**src/rtl/multicycle_pkg.sv**
```systemverilog
// Shared types and encodings for the multi-cycle MIPS control unit.
// MULTICYCLE_ILLEGAL_TRAP_EN adds the TRAP state to the state enum.
package multicycle_pkg;

    localparam int OPC_W = 6;
    localparam int ALU_W = 4;

    typedef enum logic [3:0] {
        FETCH,
        DECODE,
        EXEC_R,
        EXEC_ADDR,
        MEM_RD,
        MEM_WR,
        WB_R,
        WB_I,
        WB_MEM,
        BRANCH
`ifdef MULTICYCLE_ILLEGAL_TRAP_EN
        ,
        TRAP
`endif
    } state_t;

    localparam logic [OPC_W-1:0] OP_RTYPE = 6'h00;
    localparam logic [OPC_W-1:0] OP_LW    = 6'h23;
    localparam logic [OPC_W-1:0] OP_SW    = 6'h2B;
    localparam logic [OPC_W-1:0] OP_BEQ   = 6'h04;
    localparam logic [OPC_W-1:0] OP_ADDI  = 6'h08;

    localparam logic [OPC_W-1:0] FN_ADD = 6'h20;
    localparam logic [OPC_W-1:0] FN_SUB = 6'h22;
    localparam logic [OPC_W-1:0] FN_AND = 6'h24;
    localparam logic [OPC_W-1:0] FN_OR  = 6'h25;
    localparam logic [OPC_W-1:0] FN_NOR = 6'h27;
    localparam logic [OPC_W-1:0] FN_SLT = 6'h2A;

    localparam logic [ALU_W-1:0] ALU_AND = 4'b0000;
    localparam logic [ALU_W-1:0] ALU_OR  = 4'b0001;
    localparam logic [ALU_W-1:0] ALU_ADD = 4'b0010;
    localparam logic [ALU_W-1:0] ALU_SUB = 4'b0110;
    localparam logic [ALU_W-1:0] ALU_SLT = 4'b0111;
    localparam logic [ALU_W-1:0] ALU_NOR = 4'b1100;

    typedef struct packed {
        logic             reg_dst;
        logic             mem_read;
        logic             mem_to_reg;
        logic             mem_write;
        logic             alu_src;
        logic             reg_write;
        logic             ir_write;
        logic             pc_write;
        logic             pc_branch;
        logic [ALU_W-1:0] alu_ctrl;
    } ctl_t;

endpackage

```
**src/rtl/multicycle_control_if.sv**
```systemverilog
// Instruction/status inputs and datapath control outputs of the control unit.
interface multicycle_control_if;
    import multicycle_pkg::*;

    logic [OPC_W-1:0] opcode;
    logic [OPC_W-1:0] funct;
    logic             zero;
    logic             mem_ready;
    logic             RegDst;
    logic             MemRead;
    logic             MemtoReg;
    logic             MemWrite;
    logic             ALUSrc;
    logic             RegWrite;
    logic [ALU_W-1:0] ALUCtrl;
    logic             IRWrite;
    logic             PCWrite;
    logic             PCBranch;
    logic             illegal;
    logic [31:0]      retire_count;

    modport master (
        input  opcode, funct, zero, mem_ready,
        output RegDst, MemRead, MemtoReg, MemWrite, ALUSrc, RegWrite, ALUCtrl,
               IRWrite, PCWrite, PCBranch, illegal, retire_count
    );

    modport slave (
        output opcode, funct, zero, mem_ready,
        input  RegDst, MemRead, MemtoReg, MemWrite, ALUSrc, RegWrite, ALUCtrl,
               IRWrite, PCWrite, PCBranch, illegal, retire_count
    );

endinterface

```
**src/rtl/alu_ctrl_decode.sv**
```systemverilog
// Combinational R-type funct decode to ALU control code plus a valid flag.
module alu_ctrl_decode
    import multicycle_pkg::*;
(
    input  logic [OPC_W-1:0] funct,
    output logic [ALU_W-1:0] alu_ctrl,
    output logic             valid
);

    always_comb begin
        alu_ctrl = ALU_ADD;
        valid    = 1'b1;
        case (funct)
            FN_ADD:  alu_ctrl = ALU_ADD;
            FN_SUB:  alu_ctrl = ALU_SUB;
            FN_AND:  alu_ctrl = ALU_AND;
            FN_OR:   alu_ctrl = ALU_OR;
            FN_NOR:  alu_ctrl = ALU_NOR;
            FN_SLT:  alu_ctrl = ALU_SLT;
            default: valid    = 1'b0;
        endcase
    end

endmodule

```
**src/rtl/multicycle_control.sv**
```systemverilog
// Multi-cycle MIPS control FSM with registered, glitch-free datapath controls.
// Define MULTICYCLE_ILLEGAL_TRAP_EN to trap on unknown encodings instead of NOP.
module multicycle_control
    import multicycle_pkg::*;
(
    input logic                 clk,
    input logic                 rst_n,
    multicycle_control_if.master bus
);

    state_t           state, state_nxt;
    ctl_t             ctl_q, ctl_nxt;
    logic             primed;
    logic             retire_inc;
    logic [31:0]      retire_q;
    logic [OPC_W-1:0] opcode_q;
    logic [ALU_W-1:0] fn_ctrl;
    logic             fn_valid;
    state_t           bad_state;

    alu_ctrl_decode u_alu_ctrl_decode (
        .funct    (bus.funct),
        .alu_ctrl (fn_ctrl),
        .valid    (fn_valid)
    );

`ifdef MULTICYCLE_ILLEGAL_TRAP_EN
    assign bad_state = TRAP;
`else
    assign bad_state = FETCH;
`endif

    always_comb begin
        state_nxt  = state;
        retire_inc = 1'b0;
        case (state)
            FETCH:     state_nxt = DECODE;
            DECODE: begin
                case (bus.opcode)
                    OP_RTYPE:               state_nxt = fn_valid ? EXEC_R : bad_state;
                    OP_LW, OP_SW, OP_ADDI:  state_nxt = EXEC_ADDR;
                    OP_BEQ:                 state_nxt = BRANCH;
                    default:                state_nxt = bad_state;
                endcase
            end
            EXEC_R:    state_nxt = WB_R;
            EXEC_ADDR: begin
                if (opcode_q == OP_LW)      state_nxt = MEM_RD;
                else if (opcode_q == OP_SW) state_nxt = MEM_WR;
                else                        state_nxt = WB_I;
            end
            MEM_RD:    if (bus.mem_ready) state_nxt = WB_MEM;
            MEM_WR: begin
                if (bus.mem_ready) begin
                    state_nxt  = FETCH;
                    retire_inc = 1'b1;
                end
            end
            WB_R, WB_I, WB_MEM, BRANCH: begin
                state_nxt  = FETCH;
                retire_inc = 1'b1;
            end
`ifdef MULTICYCLE_ILLEGAL_TRAP_EN
            TRAP:      state_nxt = TRAP;
`endif
            default:   state_nxt = FETCH;
        endcase
        // The first cycle out of reset re-enters FETCH so its outputs are issued.
        if (!primed) begin
            state_nxt  = FETCH;
            retire_inc = 1'b0;
        end
    end

    // Controls are computed for the state being entered and registered with it.
    always_comb begin
        ctl_nxt = '0;
        case (state_nxt)
            FETCH: begin
                ctl_nxt.ir_write = 1'b1;
                ctl_nxt.pc_write = 1'b1;
            end
            EXEC_R: begin
                ctl_nxt.reg_dst  = 1'b1;
                ctl_nxt.alu_ctrl = fn_ctrl;
            end
            WB_R: begin
                ctl_nxt.reg_dst   = 1'b1;
                ctl_nxt.alu_ctrl  = ctl_q.alu_ctrl;
                ctl_nxt.reg_write = 1'b1;
            end
            EXEC_ADDR: begin
                ctl_nxt.alu_src  = 1'b1;
                ctl_nxt.alu_ctrl = ALU_ADD;
            end
            WB_I: begin
                ctl_nxt.alu_src   = 1'b1;
                ctl_nxt.alu_ctrl  = ALU_ADD;
                ctl_nxt.reg_write = 1'b1;
            end
            MEM_RD: begin
                ctl_nxt.alu_src  = 1'b1;
                ctl_nxt.alu_ctrl = ALU_ADD;
                ctl_nxt.mem_read = 1'b1;
            end
            WB_MEM: begin
                ctl_nxt.alu_src    = 1'b1;
                ctl_nxt.alu_ctrl   = ALU_ADD;
                ctl_nxt.mem_read   = 1'b1;
                ctl_nxt.mem_to_reg = 1'b1;
                ctl_nxt.reg_write  = 1'b1;
            end
            MEM_WR: begin
                ctl_nxt.alu_src   = 1'b1;
                ctl_nxt.alu_ctrl  = ALU_ADD;
                ctl_nxt.mem_write = 1'b1;
            end
            BRANCH: begin
                ctl_nxt.alu_ctrl  = ALU_SUB;
                ctl_nxt.pc_branch = bus.zero;
            end
            default: ctl_nxt = '0;
        endcase
    end

    always_ff @(posedge clk) begin
        if (!rst_n) begin
            state    <= FETCH;
            primed   <= 1'b0;
            ctl_q    <= '0;
            retire_q <= '0;
        end else begin
            state  <= state_nxt;
            primed <= 1'b1;
            ctl_q  <= ctl_nxt;
            if (retire_inc) retire_q <= retire_q + 32'd1;
        end
    end

    always_ff @(posedge clk) begin
        if (state == DECODE) opcode_q <= bus.opcode;
    end

`ifdef MULTICYCLE_ILLEGAL_TRAP_EN
    logic illegal_q;

    always_ff @(posedge clk) begin
        if (!rst_n) illegal_q <= 1'b0;
        else if (state_nxt == TRAP) illegal_q <= 1'b1;
    end

    assign bus.illegal = illegal_q;
`else
    assign bus.illegal = 1'b0;
`endif

    assign bus.RegDst       = ctl_q.reg_dst;
    assign bus.MemRead      = ctl_q.mem_read;
    assign bus.MemtoReg     = ctl_q.mem_to_reg;
    assign bus.MemWrite     = ctl_q.mem_write;
    assign bus.ALUSrc       = ctl_q.alu_src;
    assign bus.RegWrite     = ctl_q.reg_write;
    assign bus.ALUCtrl      = ctl_q.alu_ctrl;
    assign bus.IRWrite      = ctl_q.ir_write;
    assign bus.PCWrite      = ctl_q.pc_write;
    assign bus.PCBranch     = ctl_q.pc_branch;
    assign bus.retire_count = retire_q;

endmodule

```
**src/flat_wrapper.sv**
```systemverilog
// flat-port wrapper written by rule: the top's interface ports become plain ports
module multicycle_control_flat import multicycle_pkg::*;
  (clk, rst_n, bus_opcode, bus_funct, bus_zero, bus_mem_ready, bus_RegDst, bus_MemRead, bus_MemtoReg, bus_MemWrite, bus_ALUSrc, bus_RegWrite, bus_ALUCtrl, bus_IRWrite, bus_PCWrite, bus_PCBranch, bus_illegal, bus_retire_count);
  multicycle_control_if bus_i ();
  input logic clk;
  input logic rst_n;
  input wire logic [$bits(bus_i.opcode)-1:0] bus_opcode;
  input wire logic [$bits(bus_i.funct)-1:0] bus_funct;
  input wire logic [$bits(bus_i.zero)-1:0] bus_zero;
  input wire logic [$bits(bus_i.mem_ready)-1:0] bus_mem_ready;
  output wire logic [$bits(bus_i.RegDst)-1:0] bus_RegDst;
  output wire logic [$bits(bus_i.MemRead)-1:0] bus_MemRead;
  output wire logic [$bits(bus_i.MemtoReg)-1:0] bus_MemtoReg;
  output wire logic [$bits(bus_i.MemWrite)-1:0] bus_MemWrite;
  output wire logic [$bits(bus_i.ALUSrc)-1:0] bus_ALUSrc;
  output wire logic [$bits(bus_i.RegWrite)-1:0] bus_RegWrite;
  output wire logic [$bits(bus_i.ALUCtrl)-1:0] bus_ALUCtrl;
  output wire logic [$bits(bus_i.IRWrite)-1:0] bus_IRWrite;
  output wire logic [$bits(bus_i.PCWrite)-1:0] bus_PCWrite;
  output wire logic [$bits(bus_i.PCBranch)-1:0] bus_PCBranch;
  output wire logic [$bits(bus_i.illegal)-1:0] bus_illegal;
  output wire logic [$bits(bus_i.retire_count)-1:0] bus_retire_count;
  assign bus_i.opcode = bus_opcode;
  assign bus_i.funct = bus_funct;
  assign bus_i.zero = bus_zero;
  assign bus_i.mem_ready = bus_mem_ready;
  assign bus_RegDst = bus_i.RegDst;
  assign bus_MemRead = bus_i.MemRead;
  assign bus_MemtoReg = bus_i.MemtoReg;
  assign bus_MemWrite = bus_i.MemWrite;
  assign bus_ALUSrc = bus_i.ALUSrc;
  assign bus_RegWrite = bus_i.RegWrite;
  assign bus_ALUCtrl = bus_i.ALUCtrl;
  assign bus_IRWrite = bus_i.IRWrite;
  assign bus_PCWrite = bus_i.PCWrite;
  assign bus_PCBranch = bus_i.PCBranch;
  assign bus_illegal = bus_i.illegal;
  assign bus_retire_count = bus_i.retire_count;
  multicycle_control u_core (.clk(clk), .rst_n(rst_n), .bus(bus_i));
endmodule
```
**config.mk**
```make
export PLATFORM = ihp-sg13g2
export DESIGN_NAME = multicycle_control_flat
export DESIGN_NICKNAME = d
export VERILOG_FILES = /design/src/rtl/multicycle_pkg.sv /design/src/rtl/multicycle_control_if.sv /design/src/rtl/alu_ctrl_decode.sv /design/src/rtl/multicycle_control.sv /design/src/flat_wrapper.sv
export SDC_FILE = /design/constraint.sdc
export NUM_CORES = 1
export LEC_CHECK = 0
export ABC_AREA = 1
export BUFFER_PORTS_ARGS = -buffer_cell sg13g2_buf_2
export CAP_MARGIN = 20
export CORE_AREA = 18 18 146 149
export CTS_CLUSTER_DIAMETER = 80
export DETAILED_ROUTE_END_ITERATION = 16
export DIE_AREA = 0 0 164 167
export PLACE_DENSITY = 0.51
export SLEW_MARGIN = 15
export SYNTH_ARGS = -nofsm -noshare
export SYNTH_HDL_FRONTEND = slang
export SYNTH_HIERARCHICAL = 1
export SYNTH_SLANG_ARGS = --single-unit
```
**constraint.sdc**
```tcl
create_clock -name clk -period 4.95 [get_ports clk]
set_input_delay 0.2475 -clock clk [delete_from_list [all_inputs] [get_ports clk]]
set_output_delay 0.2475 -clock clk [all_outputs]
set_load 0.02 [all_outputs]
```
== After elaboration in Yosys (flattened, before gate mapping) ==
Cells that the tools add are included.

* Add/sub/neg operators: 1
* Multiply operators: 0
* Div/mod/pow operators: 0
* Order comparisons: 0
* Equality and inequality tests: 29
* Shift-type cells: 0
* Muxes and demuxes: 22
* Bitwise gates (word level): 0
* Reductions and logical operators: 11

{| class="wikitable"
|+ Operators with widths
! cell !! count
|-
| 6-bit == test, second input constant || 10
|-
| 32-bit by 1-bit adder with 32-bit output, second input constant || 1
|-
| 4-bit by 3-bit == test with 1-bit output, second input constant || 8
|-
| 4-bit case mux with 6 select lines || 1
|-
| 4-bit case mux with 5 select lines || 1
|-
| 4-bit by 2-bit == test with 1-bit output, second input constant || 4
|-
| 4-bit == test, second input constant || 4
|-
| 4-bit 2-to-1 mux || 4
|-
| 4-bit case mux with 4 select lines || 1
|-
| 4-bit case mux with 3 select lines || 1
|-
| 1-bit 2-to-1 mux || 10
|-
| 4-bit zero test || 2
|-
| 6-bit by 3-bit == test with 1-bit output, second input constant || 1
|-
| 6-bit by 4-bit == test with 1-bit output, second input constant || 1
|-
| 6-bit zero test || 1
|-
| 2-bit 2-to-1 mux || 3
|-
| 3-bit OR reduction || 2
|-
| 6-bit OR reduction || 1
|-
| 5-bit OR reduction || 1
|-
| 4-bit by 1-bit == test with 1-bit output, second input constant || 1
|-
| 2-bit OR reduction || 2
|-
| 4-bit OR reduction || 1
|-
| 1-bit case mux with 2 select lines || 1
|-
| 2-bit AND reduction || 1
|}

* Bits in registers: 56
* Latch bits: 0
* Bits in writable memories: 0
* Bits in read-only memories: 0
* Input bits: 16
* Output and inout port bits: 46
* Word-level logic and storage cells: 77
* Memories kept: 0

== Depth between registers and ports, before layout ==
Gate-level depths: netlist (run 1).

* Depth after elaboration: 10
* Depth in mapped cells: 22
* Gate-level depth less buffers: 22

== Modules after synthesis ==
The synthesis (run 1) kept the hierarchy.

{| class="wikitable"
|+ Modules (own cells, without submodules)
! module !! times used !! cells each !! area an instance (µm²) !! sequential area each (µm²)
|-
| multicycle_control || 1 || 327 || 4935.1 || 2694.4
|-
| alu_ctrl_decode || 1 || 20 || 165.1 || 0.0
|}

== Worst setup path after synthesis (run 1) ==
No wires, ideal clock.

* Kind: reg2reg
* From: reg u_core.state[2]
* To: reg u_core.retire_q[21], in the netlist u_core/bus.retire_count[21]
* Setup time: 0.126 ns
* Data arrival time: 1.806 ns
* Required time: 4.824 ns
* Path slack: 3.018 ns
* Stages on the path, launching flop included: 22
* Buffers on the path: 0
* Period minus slack after synthesis: 1.932 ns
* Cells stage by stage: dfrbpq_1 > nor2b_2 > nand2_2 > o21ai_1 > nand2_2 > nor2_2 > nand2_2 > nor2b_2 > nand2_2 > inv_2 > nand3_1 > nor2b_2 > and2_1 > nand2_2 > nor3_2 > and2_2 > nand2_2 > nor3_2 > nand2_2 > inv_2 > nor2_1 > nor3_2

* Cells in the longest elaborated chain, start to end: 4
* Elaborated cells on any way between the ends: 8
* Those cells by class: eq/ne: 5; mux: 2; reduce/logical: 1

{| class="wikitable"
|+ Ends and longest elaborated chain
! element !! RTL line !! text
|-
| start: declaration || multicycle_control.sv:11 || <nowiki>state_t state, state_nxt;</nowiki>
|-
| start signal: assignment || multicycle_control.sv:133 || <nowiki>state <= state_nxt;</nowiki>
|-
| 4-bit by 3-bit == test with 1-bit output or 4-bit == test (tied branches) || multicycle_control.sv:36 || <nowiki>case (state)</nowiki>
|-
| 4-bit OR reduction || multicycle_control.sv:36 ||
|-
| 1-bit case mux with 2 select lines (*) || multicycle_control.sv:36 ||
|-
| 1-bit 2-to-1 mux (*) || multicycle_control.sv:69 || <nowiki>if (!primed) begin</nowiki>
|-
| end signal: assignment || multicycle_control.sv:136 || <nowiki>if (retire_inc) retire_q <= retire_q + 32'd1;</nowiki>
|-
| end: declaration || multicycle_control.sv:15 || <nowiki>logic [31:0] retire_q;</nowiki>
|}

Mark *: on every way between the ends. The rest lies on a longest branch, timed or not.
A chain may end at the register's enable or synchronous reset.

== Worst setup path in the final report (run 1) ==
Same ends and word-level chain as after synthesis.

==> results of run 1 <==
routing by layer:
layer   share of wire  global-route usage  vias to the layer above
Metal1              -                   -                     1335
Metal2           0.50               0.111                     1007
Metal3           0.50              0.0820                        7
Metal4         0.0036                   0                        0
Metal5              0                   0                        -
final timing paths:
kind / cells after the start / startpoint / to
worst min-delay path: 1 / rst_n / u_core/primed$_DFF_P_
worst max register to register: 21 / u_core/state[2]$_SDFF_PN0_ / u_core/bus.retire_count[21]$_SDFFE_PN0P_
worst max-delay path: 21 / u_core/state[2]$_SDFF_PN0_ / u_core/bus.retire_count[21]$_SDFFE_PN0P_
worst min register to register: 2 / u_core/opcode_q[5]$_DFFE_PP_ / u_core/opcode_q[5]$_DFFE_PP_
cells by family after synthesis:
logic type,after synthesis,synth area share
muxes,3,0.0107
DFF,55,0.528
and+or+nand+nor,193,0.318
AOI/OAI and AO/OA,28,0.0502
xor gates and xnor gates,8,0.0228
other,2,0.00285
buffers and inverters,58,0.0669
registers in the layout (all words and copies together) (netlist names):
| name | cells |
|---|---|
| u_core/bus.ALUCtrl | 4 |
| u_core/bus.ALUSrc | 1 |
| u_core/bus.IRWrite | 1 |
| u_core/bus.MemRead | 1 |
| u_core/bus.MemWrite | 1 |
| u_core/bus.MemtoReg | 1 |
| u_core/bus.PCBranch | 1 |
| u_core/bus.RegDst | 1 |
| u_core/bus.RegWrite | 1 |
| u_core/bus.retire_count | 32 |
| u_core/opcode_q | 6 |
| u_core/primed | 1 |
| u_core/state | 4 |
power by group:
group          switching [mW]  internal, mW  total (mW)
Clock                  0.0949        0.0678       0.163
Combinational          0.0198        0.0106      0.0304
Sequential            0.00342         0.610       0.613
Total                   0.118         0.688       0.807
cell usage in the layout, fill, tap and decap left out, types with 5 or more instances in the layout:
cell / instances
buf_1: 9
nor3_1: 32
and2_1: 5
buf_2: 60
nand2_2: 9
a21oi_1: 18
nand3_1: 13
nand4_1: 6
o21ai_1: 9
xnor2_1: 6
tiehi: 55
nor2_1: 52
dfrbpq_1: 55
nand2_1: 58
buf_4: 9
inv_1: 47
through the flow:
stage,hold WS [ps],utilization,setup slack (ps),power (mW)
5_1_grt,111,0.377,2410,0.837
3_5_place_dp,288,0.368,2720,0.652
6_report,134,0.377,2720,0.807
3_3_place_gp,286,0.368,2760,0.652
2_1_floorplan,268,-,3020,0.641
4_1_cts,124,0.377,2700,0.815
critical path: stages, from the launching register on:
cell      delay, ps
dfrbpq_1        200
nor2b_2         150
nand2_2          70
o21ai_1         110
nand2_2         140
nor2_2          110
nand2_2          70
nor2b_2          80
nand2_2          70
inv_2            40
nand3_1         120
nor2b_2          90
and2_1          130
nand2_2          70
nor3_2          100
and2_2          140
nand2_2          70
nor3_2          120
nand2_2          80
inv_2            40
nor2_1           40
nor3_2           60
area by class of cell:
cell class	instances	area, um^2	area share
tie	56	406	0.0658
clock buffer	9	131	0.0211
multi-input combinational	232	2050	0.332
clock inverter	1	5.44	0.000881
inverter	50	283	0.0458
sequential	55	2690	0.436
timing repair buffer	69	610	0.0986
==> impl_metrics.toml, run 1 <==
[synth]
synth_largest_area_cell = "dfrbpq_1"
syn_area_um2 = 5100
seq_area_frac_synth = 0.528
synthFlopType = "dfrbpq_1"
yosysMostFrequentCell = "nand2_1"
syn_inst = 347
synth_commonest_cells = "58 x nand2_1, 55 x dfrbpq_1, 52 x nor2_1"
synth.distinct_cells = 27
yosys_warnings = 5
synth-seq-cells = 55
synth_top_area_share = 0.528
synth_area_leaders = "dfrbpq_1 53%, nand2_1 8.3%, nor2_1 7.4%, nor3_1 5.7%, inv_1 4.9%"
synth_area_per_cell_um2 = 14.7

[worst_setup_path]
crit_fanout = 7
cp.arrival_ps = 2340
end_kind = "flip-flop"
worstSetupPathType = "flip-flop to flip-flop"
crit_required_ps = 5060
start_kind = "flip-flop"
r2r_setup_slack_ps = 2720

[timing]
fanout_violations = 0
post-route-period-util = 0.450
hold_viol_final = 0
setup_tns_ps = 0
fin_crit_ps = 2230
max_freq_ghz = 0.449
tightest_slew_ps = 326
rsz0062_at_grt = "no"
setup-violations-final = 0
relSlewSlack = 0.870
skew_ps = 6.47
report.final.slew_viol_count = 0

[clock_tree]
clkSlewWorstSetupHoldPaths_ps = 50
numCtsBuffers = 9
cts_tree = "done"
clockBufferDepth = 2
post_cts_resized = 0
cts_setup_buffers = 0
cts.sinks = 55
htree_num_levels = 3
clock_latency_ps = 240
cts_hold_buf = 0
cts-root-buf = "buf_4"

[floorplan]
die_area_um2 = 27400
coreArea_um2 = 16400
start_util = 0.311
io_pins = 62
std_cell_rows = 34
tap_cells = 0
die_x_um = 164
die_y_um = 167

[global_routing]
grt_pass1_vias = 2516
grt_pass1_wl_mm = 15.1
gr-total-overflow = 0
antenna_found_initial = 0
grt_max_degree = 9
grt_use_total = 0.0477

[route]
wl_metal3_mm = 4.52
vias = 2349
dr.pass1.iters = 4
dr.first_iter.drc_count = 98
metal2_length_mm = 4.54
avgRoutedWirePerCell_um = 19.3
wl_mm = 9.09
via_per_inst = 4.98
drcViolationCount = 0
final_antenna_net_count = 0
route.metal4.wl_um = 33

[placed_design]
dp.cells = 462
portBuffers = 60
hpwlAfterDp_mm = 7.45
gp_congestion = 0.472
placed_area_um2 = 6040

[final_layout]
stdcell_area_um2 = 6180
fillers = 1090
layout-drive-gt1-share = 0.195
diodes = 0
area.growth.synth_to_final_pct = 21.2
final_cells = 472
final_nets = 489

[pwr]
p_per_area_nw_per_um2 = 131
p_leak_nw = 653
ir_worst_vdd_uv = 2690

[run]
drv_cap = 0

[min_path]
hold_class = "input pin to flip-flop"

[run_status]
status = "completed"
Power figures use the tool's default switching activity.
==> inputs of run 2 (changes only) <==
--- a/config.mk
+++ b/config.mk
@@ -12,7 +12,7 @@
 export CTS_CLUSTER_DIAMETER = 80
 export DETAILED_ROUTE_END_ITERATION = 16
 export DIE_AREA = 0 0 164 167
-export PLACE_DENSITY = 0.51
+export PLACE_DENSITY = 0.53
 export SLEW_MARGIN = 15
 export SYNTH_ARGS = -nofsm -noshare
 export SYNTH_HDL_FRONTEND = slang
==> constraint.sdc (replaced) <==
create_clock -name clk -period 2 [get_ports clk]
set_input_delay 0.1 -clock clk [delete_from_list [all_inputs] [get_ports clk]]
set_output_delay 0.1 -clock clk [all_outputs]
set_load 0.02 [all_outputs]
==> run 2 against run 1 <==
Compared with the run above:
- the run now ends with negative setup slack unresolved
- flip-flop and latch count is the same
- setup slack worse by 2800 ps
- clock power grew 150%
- clock skew is 1.2 ps lower
- die area unchanged
- critical path depth unchanged
- final cell count up 7.4%
- total power rose by 150%
- non-clock buffer count grew 35
- hold slack got worse by 68 ps
- sequential power up 150%
- via count is 5.7% higher
- critical endpoint unchanged
==> impl_metrics.toml, run 2 (synthesized netlist as in run 1, its figures left out) <==
[timing]
worst_hold_slack_ps = 65.9
post-route-period-util = 1.02
skew_ps = 5.29
setup-violations-final = 1
setup_slack_ps = -43.8
max_freq_ghz = 0.489
hold_viol_final = 0
report.final.slew_viol_count = 0
rsz0062_at_grt = "yes"
tightest_slew_ps = 223
fanout_violations = 0
fin_crit_ps = 2040
relSlewSlack = 0.911

[global_routing]
grt_use_total = 0.0486
grt_max_degree = 9
antenna_found_initial = 0
gr-total-overflow = 0
grt_pass1_vias = 2541
grt_pass1_wl_mm = 15.3

[final_layout]
largest_reg_flops = 32
final_nets = 524
final_common_cell = "buf_2"
area.growth.synth_to_final_pct = 29.0
diodes = 0
layout-drive-gt1-share = 0.247
layout_common_cells = "63 x buf_2, 55 x tiehi, 54 x nand2_1"

[route]
vias = 2482
avgRoutedWirePerCell_um = 19.2
wl_mm = 9.75
final_antenna_net_count = 0
dr.pass1.iters = 4
dr.first_iter.drc_count = 159
drcViolationCount = 0
via_per_inst = 4.90

[clock_tree]
clockBufferDepth = 2
htree_num_levels = 3
cts.sinks = 55
clock_latency_ps = 240
numCtsBuffers = 9
cts-root-buf = "buf_4"
cts_tree = "done"
clkSlewWorstSetupHoldPaths_ps = 50

[placed_design]
hpwlAfterDp_mm = 7.51
portBuffers = 60
gp_congestion = 0.474

[floorplan]
tap_cells = 0
die_x_um = 164
die_area_um2 = 27400
std_cell_rows = 34
die_y_um = 167
io_pins = 62
start_util = 0.311
coreArea_um2 = 16400

[run]
drv_cap = 0

[worst_setup_path]
crit_chain = "nor2b_2, nand2_2, o21ai_1, nand2_2, nor2_2, nand2_2, nor2b_2, nand2_2, inv_2, nand3_1, nor2b_2, and2_1, nand2_2, nor3_2, and2_2, nand2_2, nor3_2, nand2_2, inv_2, nor2_2, nor3_2"
r2r_end = "u_core/bus.retire_count[21]$_SDFFE_PN0P_"
cp_common_cell = "nand2_2"
end_kind = "flip-flop"
rr_worst_depth = 21
max_stage_delay_ps = 200
crit_required_ps = 2110
start_kind = "flip-flop"
r2r_setup_slack_ps = -40
crit_path_top_delay_cell = "dfrbpq_2"
rr_startpoint = "u_core/state[2]$_SDFF_PN0_"
path_buf_inv = 2
crit_fanout = 3
worstSetupPathType = "flip-flop to flip-flop"
cp.arrival_ps = 2160
crit_start = "u_core/state[2]$_SDFF_PN0_"
path_delay_family = "simple AND/OR/NAND/NOR gates"

[run_status]
violations = "negative setup slack"
status = "complete, but fails checks"

[min_path]
worstHoldPathCells = 3
hold_start = "bus_opcode[2]"
hold_path_end = "u_core/opcode_q[2]$_DFFE_PP_"
hold_class = "input pin to flip-flop"

[pwr]
fin_total_pwr_mw = 2.00
p_leak_nw = 630
ir_worst_vdd_uv = 3950
p_per_area_nw_per_um2 = 304
[run 2: how the worst max path moves through the flow]
| stage | slack, ps | end | depth (start not counted) |
|---|---|---|---|
| final | -40 | u_core/bus.retire_count[21]$_SDFFE_PN0P_ | 21 |
| after global routing | -240 | u_core/bus.retire_count[21]$_SDFFE_PN0P_ | 20 |
| after CTS | 0.9 | u_core/bus.retire_count[29]$_SDFFE_PN0P_ | 15 |
| after detailed placement | -20 | u_core/bus.retire_count[21]$_SDFFE_PN0P_ | 21 |
| after global placement | 50 | u_core/bus.retire_count[21]$_SDFFE_PN0P_ | 21 |
| after floorplan | 70 | u_core/bus.retire_count[21]$_SDFFE_PN0P_ | 21 |
[run 2: report_power, final]
group          total [mW]  switching, mW  internal [mW]
clock               0.404          0.236          0.168
combinational      0.0804         0.0514         0.0290
sequential           1.52        0.00912           1.51
total                2.00          0.296           1.71
[run 2: final cells by class]
type                            count  area, um^2
Fill cell                        1090        9830
Sequential cell                    55        2710
Multi-Input combinational cell    232        2160
Timing Repair Buffer              104         887
Tie cell                           56         406
Inverter                           50         287
Clock buffer                        9         131
Clock inverter                      1        5.44
[run 2: tightest hold or removal path: cells and delay by family]
kind / cells / cell delay (ps)
buf+inv: 1 / 70
compound gates: 1 / 40
simple gates: 1 / 50
[run 2: metal layers]
| metal | routed length [um] | GRT usage |
|---|---|---|
| Metal5 | 0 | 0 |
| Metal4 | 219 | 0 |
| Metal3 | 4170 | 0.0778 |
| Metal2 | 5350 | 0.121 |
[run 2: timing repair]
action / 4_1_cts / 5_1_grt
endpoints found under the setup margin: 1 / 12
gates resized for setup: 2 / 31
setup buffers: 14 / 11
hold endpoints to repair: 1 / 1
pin swaps: 1 / 11
hold buffers: 1 / 1
[run 2: per-stage QoR]
step | util | setup TNS (ps) | cells | instance area [um^2] | setup slack [ps]
6_report | 0.401 | -43.8 | 507 | 6580 | -43.8
5_1_grt | 0.401 | -1280 | 507 | 6580 | -241
4_1_cts | 0.389 | 0 | 498 | 6380 | 0.856
3_5_place_dp | 0.373 | -21.0 | 473 | 6120 | -21.0
3_3_place_gp | 0.373 | 0 | 473 | 6120 | 45.9
2_1_floorplan | - | 0 | 401 | 5490 | 67.9
